`config.mk`:
```
export PLATFORM = ihp-sg13g2
export DESIGN_NAME = mcycle_ctrl
export DESIGN_NICKNAME = d
export VERILOG_FILES = /design/src/rtl/sisc_pkg.sv /design/src/rtl/mem_wait_timer.sv /design/src/rtl/mcycle_ctrl.sv
export SDC_FILE = /design/constraint.sdc
export NUM_CORES = 1
export LEC_CHECK = 0
export ABC_AREA = 1
export BUFFER_PORTS_ARGS = -buffer_cell sg13g2_buf_2
export CAP_MARGIN = 10
export CELL_PAD_IN_SITES_DETAIL_PLACEMENT = 0
export CELL_PAD_IN_SITES_GLOBAL_PLACEMENT = 2
export CORE_MARGIN = 20
export CORE_UTILIZATION = 30
export DETAILED_ROUTE_END_ITERATION = 6
export PLACE_DENSITY_LB_ADDON = 0.08
export SLEW_MARGIN = 20
export SYNTH_ARGS = -nofsm -noshare
export SYNTH_HDL_FRONTEND = slang
export SYNTH_SLANG_ARGS = --single-unit
```
`constraint.sdc`:
```
create_clock -name clk -period 2.9 [get_ports clk]
set_input_delay 0.29 -clock clk [delete_from_list [all_inputs] [get_ports clk]]
set_output_delay 0.29 -clock clk [all_outputs]
set_load 0.03 [all_outputs]
```
`src/rtl/sisc_pkg.sv`:
```
// Shared definitions for the multi-cycle SISC controller:
// opcode constants, ALU operand-select encodings and FSM state encodings.
package sisc_pkg;

    localparam logic [3:0] OP_NOOP = 4'd0;
    localparam logic [3:0] OP_LOD  = 4'd1;
    localparam logic [3:0] OP_STR  = 4'd2;
    localparam logic [3:0] OP_SWP  = 4'd3;
    localparam logic [3:0] OP_BRA  = 4'd4;
    localparam logic [3:0] OP_BRR  = 4'd5;
    localparam logic [3:0] OP_BNE  = 4'd6;
    localparam logic [3:0] OP_BNR  = 4'd7;
    localparam logic [3:0] OP_ALU  = 4'd8;
    localparam logic [3:0] OP_HLT  = 4'hF;

    localparam logic [1:0] ALU_RR   = 2'b00;
    localparam logic [1:0] ALU_IMM  = 2'b01;
    localparam logic [1:0] ALU_PASS = 2'b10;

    typedef enum logic [3:0] {
        S_RST    = 4'd0,
        S_FETCH  = 4'd1,
        S_DECODE = 4'd2,
        S_EXEC   = 4'd3,
        S_MEM    = 4'd4,
        S_WB     = 4'd5,
        S_HALT   = 4'd6,
        S_ERR    = 4'd7
    } state_t;

endpackage

```
`src/rtl/mem_wait_timer.sv`:
```
// Memory wait-cycle counter.
// Ports: clk, rst_f (sync, active-high), clr (restart count), inc (one more
// wait cycle), expired (the current wait cycle is the TMO-th one).
module mem_wait_timer #(
    parameter int TMO = 15
) (
    input  logic clk,
    input  logic rst_f,
    input  logic clr,
    input  logic inc,
    output logic expired
);

    localparam int W = $clog2(TMO + 1);

    logic [W-1:0] cnt;

    always_ff @(posedge clk) begin
        if (rst_f || clr) begin
            cnt <= '0;
        end else if (inc && (cnt != W'(TMO))) begin
            cnt <= cnt + 1'b1;
        end
    end

    // cnt counts completed wait cycles, so the TMO-th wait cycle is the
    // one where cnt == TMO-1; the controller only gives up if that cycle
    // also ends without an ack.
    assign expired = (cnt == W'(TMO - 1));

endmodule

```
`src/rtl/mcycle_ctrl.sv`:
```
// Multi-cycle SISC control unit: FETCH/DECODE/EXEC/MEM/WB sequencing,
// branch resolution, memory wait timeout and terminal HALT/ERR states.
// Ports: clk, rst_f, opcode, mm, stat, mem_ack in; datapath controls,
// memory strobes, halted/err status and state_o out.
module mcycle_ctrl
    import sisc_pkg::*;
#(
    parameter int OPW    = 4,
    parameter int MMW    = 4,
    parameter int AM_IMM = 8,
    parameter int TMO    = 15
) (
    input  logic           clk,
    input  logic           rst_f,
    input  logic [OPW-1:0] opcode,
    input  logic [MMW-1:0] mm,
    input  logic [MMW-1:0] stat,
    input  logic           mem_ack,
    output logic           rf_we,
    output logic           ir_load,
    output logic           pc_write,
    output logic           pc_rst,
    output logic           pc_sel,
    output logic           br_sel,
    output logic           rb_sel,
    output logic           wb_sel,
    output logic [1:0]     alu_op,
    output logic           mem_req,
    output logic           mem_we,
    output logic           halted,
    output logic           err,
    output logic [3:0]     state_o
);

    state_t state, state_n;
    logic   expired;
    logic   is_lod, is_str, is_swp, is_alu, is_hlt;
    logic   is_bra, is_brr, is_bne, is_bnr;
    logic   mask_clr;
    logic [1:0] alu_sel;

    assign is_lod = (opcode == OPW'(OP_LOD));
    assign is_str = (opcode == OPW'(OP_STR));
    assign is_swp = (opcode == OPW'(OP_SWP));
    assign is_bra = (opcode == OPW'(OP_BRA));
    assign is_brr = (opcode == OPW'(OP_BRR));
    assign is_bne = (opcode == OPW'(OP_BNE));
    assign is_bnr = (opcode == OPW'(OP_BNR));
    assign is_alu = (opcode == OPW'(OP_ALU));
    assign is_hlt = (opcode == {OPW{1'b1}});

    assign mask_clr = ((stat & mm) == '0);
    assign alu_sel  = (mm == MMW'(AM_IMM)) ? ALU_IMM : ALU_RR;

    always_ff @(posedge clk) begin
        if (rst_f) begin
            state <= S_RST;
        end else begin
            state <= state_n;
        end
    end

    always_comb begin
        state_n  = state;
        rf_we    = 1'b0;
        ir_load  = 1'b0;
        pc_write = 1'b0;
        pc_rst   = 1'b0;
        pc_sel   = 1'b0;
        br_sel   = 1'b0;
        rb_sel   = 1'b0;
        wb_sel   = 1'b0;
        alu_op   = ALU_PASS;
        mem_req  = 1'b0;
        mem_we   = 1'b0;
        halted   = 1'b0;
        err      = 1'b0;
        if (rst_f) begin
            // Reset dominates whatever state we were in.
            pc_rst = 1'b1;
        end else begin
            unique case (state)
                S_RST: begin
                    pc_rst  = 1'b1;
                    state_n = S_FETCH;
                end
                S_FETCH: begin
                    mem_req = 1'b1;
                    if (mem_ack) begin
                        ir_load  = 1'b1;
                        pc_write = 1'b1;
                        state_n  = S_DECODE;
                    end else if (expired) begin
                        state_n = S_ERR;
                    end
                end
                S_DECODE: begin
                    br_sel = is_bra | is_bne;
                    if (is_bra || is_brr ||
                        ((is_bne || is_bnr) && mask_clr)) begin
                        pc_write = 1'b1;
                        pc_sel   = 1'b1;
                    end
                    state_n = is_hlt ? S_HALT : S_EXEC;
                end
                S_EXEC: begin
                    if (is_alu) begin
                        alu_op = alu_sel;
                    end else if (is_lod || is_str) begin
                        alu_op = ALU_IMM;
                    end
                    if (is_lod || is_str) begin
                        state_n = S_MEM;
                    end else if (is_alu || is_swp) begin
                        state_n = S_WB;
                    end else begin
                        state_n = S_FETCH;
                    end
                end
                S_MEM: begin
                    mem_req = 1'b1;
                    mem_we  = is_str;
                    alu_op  = ALU_IMM;
                    if (mem_ack) begin
                        state_n = is_lod ? S_WB : S_FETCH;
                    end else if (expired) begin
                        state_n = S_ERR;
                    end
                end
                S_WB: begin
                    rf_we  = is_alu | is_lod | is_swp;
                    wb_sel = is_lod;
                    rb_sel = is_swp;
                    if (is_alu) begin
                        alu_op = alu_sel;
                    end
                    state_n = S_FETCH;
                end
                S_HALT: begin
                    halted = 1'b1;
                end
                S_ERR: begin
                    err = 1'b1;
                end
                default: begin
                    state_n = S_RST;
                end
            endcase
        end
    end

    mem_wait_timer #(
        .TMO(TMO)
    ) u_timer (
        .clk    (clk),
        .rst_f  (rst_f),
        .clr    (state_n != state),
        .inc    (((state == S_FETCH) || (state == S_MEM)) && !mem_ack),
        .expired(expired)
    );

    assign state_o = state;

endmodule

```
==> results of run 1 <==
==> worst max path at each step <==
stage	start	end	slack, ps
CTS	state_o[1]$_SDFF_PP0_	alu_op[0]	1380
global placement	opcode[3]	alu_op[0]	1510
detailed placement	opcode[3]	alu_op[0]	1510
finish	state_o[1]$_SDFF_PP0_	alu_op[0]	1390
global route	state_o[1]$_SDFF_PP0_	alu_op[0]	1270
floorplan	state_o[1]$_SDFF_PP0_	pc_write	1480
==> cells in the final DEF (no fill, tap or decap) <==
cell,synthesis,final
buf_4,0,3
o21ai_1,3,3
nand2b_1,3,3
nor2_2,10,10
inv_2,4,4
inv_4,1,1
tielo,1,1
buf_1,0,2
a221oi_1,1,1
a21oi_1,8,8
or2_1,1,1
nand2_2,8,8
tiehi,1,8
and2_1,1,1
inv_1,11,11
buf_2,1,32
nor3_1,12,12
dfrbpq_1,8,8
xnor2_1,3,3
nand3_1,8,8
nand4_1,2,2
nor2_1,17,17
nor2b_1,3,3
nand2_1,31,31
==> area by class of cell <==
cell class | instances | area, um2
multi-input combinational | 111 | 978
timing repair buffer | 34 | 305
clock buffer | 3 | 43.5
tie | 9 | 65.3
inverter | 16 | 99.8
sequential | 8 | 392
fill | 318 | 2620
==> worst max-delay path, cell delays in order, from the launching register on <==
cell,delay (ps)
dfrbpq_1,180
buf_1,160
nand2_1,120
nor2_2,100
inv_1,50
nand2_1,60
nand4_1,110
and2_1,90
a21oi_1,60
buf_2,130
==> sequential cells by signal (all words and copies together) (netlist names) <==
signal	cells
u_timer.cnt	4
state_o	4
==> per-layer routing <==
metal / share of wire / global-route usage / up-vias
Metal2: 0.54 / 0.101 / 381
Metal1: - / - / 523
Metal4: 0.0017 / 0 / 0
Metal3: 0.46 / 0.0718 / 2
Metal5: 0 / 0 / -
==> stage by stage <==
step | setup slack, ps | power, uW
after floorplan | 1480 | 192
after global placement | 1510 | 213
after detailed placement | 1510 | 213
after CTS | 1380 | 275
after global routing | 1270 | 286
final | 1390 | 272
==> logic make-up (layout without fill, tap and decap cells) <==
group | after synthesis | after routing | share of synthesized area
DFF | 8 | 8 | 0.262
buffers and inverters | 17 | 53 | 0.0729
and+or+nand+nor | 96 | 96 | 0.549
AOI/OAI and AO/OA | 12 | 12 | 0.0765
other | 2 | 9 | 0.00972
xor gates and xnor gates | 3 | 3 | 0.0292
==> power by group through the flow <==
stage	combinational [uW]	sequential (uW)	clock (uW)
after floorplan	32.3	160	0
final	56.4	155	61.0
after global routing	63.4	155	67.8
after detailed placement	56.6	156	0
after global placement	57.1	156	0
after CTS	56.8	155	63.6
==> impl_metrics.yaml, run 1 <==
yosys:
  synth_warnings: 1
  ys_types: 22
  synth_area_leaders: "dfrbpq_1 (26%), nand2_1 (15%), nor2_1 (8.3%)"
  synth_top_area_frac: 0.262
  ys_seq_area_frac: 0.262
  ys.flop_type: "dfrbpq_1"
  yosysTopAreaCell: "dfrbpq_1"
  syn_inst: 138
  synth_area_um2: 1490
  synth.most_common_cell: "nand2_1"
  synth_area_per_cell_um2: 10.8
  ys_top_cells_by_count: "nand2_1 (31), nor2_1 (17), nor3_1 (12)"
  synth_seq_cells: 8
sta:
  max_freq_ghz: 0.661
  hold_viol: 0
  setup_viol: 0
  fin_crit_ps: 1510
  period_share: 0.521
  finClkSkew_ps: 1.05
  final_max_slew_viol_count: 0
  max_slew_margin: 0.922
  final.setup.tns_ps: 0
  grt_setup_unrepaired: "no"
  hold_ws_ps: 301
  drv_fanout: 0
  tightest_slew_ps: 196
power:
  p_seq_frac: 0.568
  powerDensity_nw_per_um2: 144
  switching_share: 0.228
  total_leakage_power_uw: 0.167
  ir_worst_vdd_mv: 1.29
  p_clk_frac: 0.224
  comb_power_share: 0.207
  p_int_uw: 210
  p_switching_uw: 62.1
cts:
  numCtsBuffers: 3
  clk_latency_ps: 160
  hold_buffers: 0
  cts_resized: 0
  clock_path_buffers: 2
  cts_setup_buffers: 0
  htreeDepth: 1
  clk_pin_slew_ps: 30
  cts_sinks: 8
  cts_root_buf: "buf_4"
  cts_tree: "done"
routing:
  num_vias: 906
  viasPerCell: 5.01
  wl_metal4_um: 6
  drt_iter0_drc: 35
  drc: 0
  wl_mm: 3.62
  wl_metal3_mm: 1.66
  wl_per_cell_um: 20.0
  wl_metal2_mm: 1.95
  final_antenna_net_count: 0
  drt_first_pass_iters: 4
floorplan:
  dieArea_um2: 12200
  start_util: 0.332
  die_w_um: 111
  core_area_um2: 4500
  pin_count: 33
  rows: 17
  die_h_um: 111
  nWellTaps: 0
hold_path:
  worstHoldStart: "u_timer.cnt[3]$_SDFFE_PP0P_"
  hold_depth: 2
  worstHoldPathType: "reg -> reg"
  holdPathEnd: "u_timer.cnt[3]$_SDFFE_PP0P_"
global_routing:
  grt_first_pass_wirelength_mm: 5.81
  overflow: 0
  grt_pass1_vias: 981
  grt_max_degree: 9
  antenna_found_initial: 0
  grt_usage: 0.0423
setup_path:
  worstReg2RegEnd: "u_timer.cnt[3]$_SDFFE_PP0P_"
  path_class: "reg -> out"
  endpoint_kind: "primary output"
  crit_required_ps: 2610
  cp-start-kind: "flip-flop"
  reg2reg_slack_ps: 1610
  r2r_start: "state_o[1]$_SDFF_PP0_"
  cp_max_fo: 8
  ff2ff_path_depth: 11
  cp.arrival_ps: 1220
place:
  gp_congestion: 0.492
  portBuffers: 32
  place_area_um2: 1840
  dp.final_hpwl_mm: 3.13
  dp.cells: 178
final_layout:
  final_cells: 181
  diodes: 0
  drive_above_1_share: 0.320
  fin_util: 0.418
  fin_nets: 198
  syn2layout_area_growth_pct: 26.1
  final_area_um2: 1880
status:
  status: "complete, no violations"
flow_run:
  max_cap_violations: 0
Power figures use the tool's default switching activity.
==> inputs of run 2 (changes only) <==
--- a/config.mk
+++ b/config.mk
@@ -5,13 +5,13 @@
 export SDC_FILE = /design/constraint.sdc
 export NUM_CORES = 1
 export LEC_CHECK = 0
-export ABC_AREA = 1
+export ABC_AREA = 0
 export BUFFER_PORTS_ARGS = -buffer_cell sg13g2_buf_2
 export CAP_MARGIN = 10
 export CELL_PAD_IN_SITES_DETAIL_PLACEMENT = 0
 export CELL_PAD_IN_SITES_GLOBAL_PLACEMENT = 2
 export CORE_MARGIN = 20
-export CORE_UTILIZATION = 30
+export CORE_UTILIZATION = 27
 export DETAILED_ROUTE_END_ITERATION = 6
 export PLACE_DENSITY_LB_ADDON = 0.08
 export SLEW_MARGIN = 20
==> constraint.sdc (replaced) <==
create_clock -name clk -period 1.3 [get_ports clk]
set_input_delay 0.13 -clock clk [delete_from_list [all_inputs] [get_ports clk]]
set_output_delay 0.13 -clock clk [all_outputs]
set_load 0.03 [all_outputs]
==> run 2 against run 1 <==
  * Highest routed layer unchanged
  * Critical path depth decreased by 3
  * Sequential power grew 120%
  * Non-clock buffer count is 16 higher
  * Power grew 130%
==> impl_metrics.yaml, run 2 <==
status:
  status: "complete, no violations"
sta:
  setup_viol: 0
  final.setup.tns_ps: 0
  drv_fanout: 0
  hold_ws_ps: 265
  tightest_slew_ps: 195
  hold_viol: 0
  final_max_slew_viol_count: 0
  max_freq_ghz: 0.814
  fin_crit_ps: 1230
  finClkSkew_ps: 3.44
  grt_setup_unrepaired: "yes"
  max_slew_margin: 0.922
  period_share: 0.945
final_layout:
  fin_nets: 210
  multi_input_area_um2: 1120
  final_cell_mix: "buf_2 (36), buf_1 (14), inv_1 (11), a21oi_1 (10)"
  fin_util: 0.359
  drive_above_1_share: 0.259
  syn2layout_area_growth_pct: 28.0
  regArea_um2: 397
  final_cells: 193
  diodes: 0
  layout_commonest_cell: "buf_2"
  fill_cells: 430
routing:
  drc: 0
  num_vias: 1145
  drt_iter0_drc: 63
  wl_per_cell_um: 24.4
  final_antenna_net_count: 0
  wl_mm: 4.70
  drt_first_pass_iters: 4
  viasPerCell: 5.93
setup_path:
  slowest_stage: "dfrbpq_1"
  cp.arrival_ps: 1100
  path_class: "reg -> out"
  crit_required_ps: 1170
  cp-start-kind: "flip-flop"
  crit_top_cell: "buf_2"
  worstPathCellList: "buf_2 -> nor2_1 -> buf_1 -> and2_1 -> or2_1 -> buf_2"
  cp_num_buf_inv: 3
  endpoint_kind: "primary output"
  slowest_delay_ps: 220
  critPathTopFamily: "buffers and inverters"
  cp_max_fo: 7
floorplan:
  die_h_um: 118
  die_w_um: 118
  core_area_um2: 5910
  start_util: 0.281
  nWellTaps: 0
  pin_count: 33
  rows: 20
  dieArea_um2: 14000
flow_run:
  max_cap_violations: 0
place:
  dp.cells: 190
  dp.final_hpwl_mm: 3.93
  portBuffers: 32
  gp_congestion: 0.536
power:
  ir_worst_vdd_mv: 3.64
  total_leakage_power_uw: 0.237
  powerDensity_nw_per_um2: 300
  total_power_uw: 637
yosys:
  synth_area_per_cell_um2: 11.9
  synth_top_area_frac: 0.236
  ys_types: 30
  synth_area_um2: 1660
  ys_top_cells_by_count: "a21oi_1 (11), inv_1 (11), nor2_1 (11)"
  ys_seq_area_frac: 0.236
  yosysTopAreaCell: "dfrbpq_1"
  synth_warnings: 1
  synth_area_leaders: "dfrbpq_1 (24%), a221oi_1 (6.1%), a21oi_1 (6.0%)"
  ys.flop_type: "dfrbpq_1"
  syn_inst: 139
  synth_seq_cells: 8
global_routing:
  grt_first_pass_wirelength_mm: 7.65
  grt_pass1_vias: 1245
  grt_usage: 0.0474
  antenna_found_initial: 0
  overflow: 0
  grt_max_degree: 9
cts:
  numCtsBuffers: 3
  cts_sinks: 8
  htreeDepth: 1
  clk_latency_ps: 170
  hold_buffers: 0
  clock_path_buffers: 2
  cts_root_buf: "buf_4"
  cts_tree: "done"
  clk_pin_slew_ps: 40
hold_path:
  worstHoldPathType: "in -> reg"
## run 2: logic make-up (layout without fill, tap and decap cells)
group,after synthesis,in the layout,share of synthesized area
other cells,2,9,0.00874
compound gates,33,33,0.211
buf+inv,18,65,0.0984
flops,8,8,0.236
mux,1,1,0.0109
xor+xnor,3,3,0.0262
simple gates,74,74,0.409
## run 2: layout make-up
class | count | share of cell area
Multi-Input combinational cell | 111 | 0.529
Sequential cell | 8 | 0.187
Clock buffer | 3 | 0.0205
Inverter | 12 | 0.0316
Tie cell | 9 | 0.0307
Timing Repair Buffer | 50 | 0.202
## run 2: final timing paths
path | from | to | slack (ps) | cells after the start
setup / recovery | state_o[2]$_SDFF_PP0_ | pc_write | 70 | 6
hold reg to reg | u_timer.cnt[0]$_SDFFE_PP0P_ | u_timer.cnt[0]$_SDFFE_PP0P_ | 420 | 4
setup reg to reg | state_o[2]$_SDFF_PP0_ | u_timer.cnt[3]$_SDFFE_PP0P_ | 80 | 6
hold / removal | rst_f | state_o[2]$_SDFF_PP0_ | 270 | 3
## run 2: power by group
part           total [uW]  switching (uW)  internal [uW]
clock network         146            61.2           84.5
registers             347            7.08            340
logic                 144            89.8           54.0
## run 2: metal layers
metal   vias up  GRT usage  routed length, um  share of wire
Metal5        -          0                  0              0
Metal4        0          0                 29         0.0062
Metal3       10     0.0814               2300           0.49
Metal2      531      0.112               2370           0.50
Metal1      604          -                  -              -
## run 2: metrics by stage
stage	cell area (um2)	setup slack (ps)
6_report	2120	71.3
5_1_grt	2120	-27.2
4_1_cts	2110	50.4
3_5_place_dp	2050	91.0
3_3_place_gp	2050	101
2_1_floorplan	1730	-10.5
## run 2: tightest hold or removal path: stages
cell and delay, ps:
buf_2 80, buf_1 140, a21oi_1 50
## run 2: repair_timing
item / in CTS / in global routing
setup buffers: 0 / 0
setup endpoints to repair: 3 / 12
resized for setup: 2 / 7
pin swaps: 0 / 1
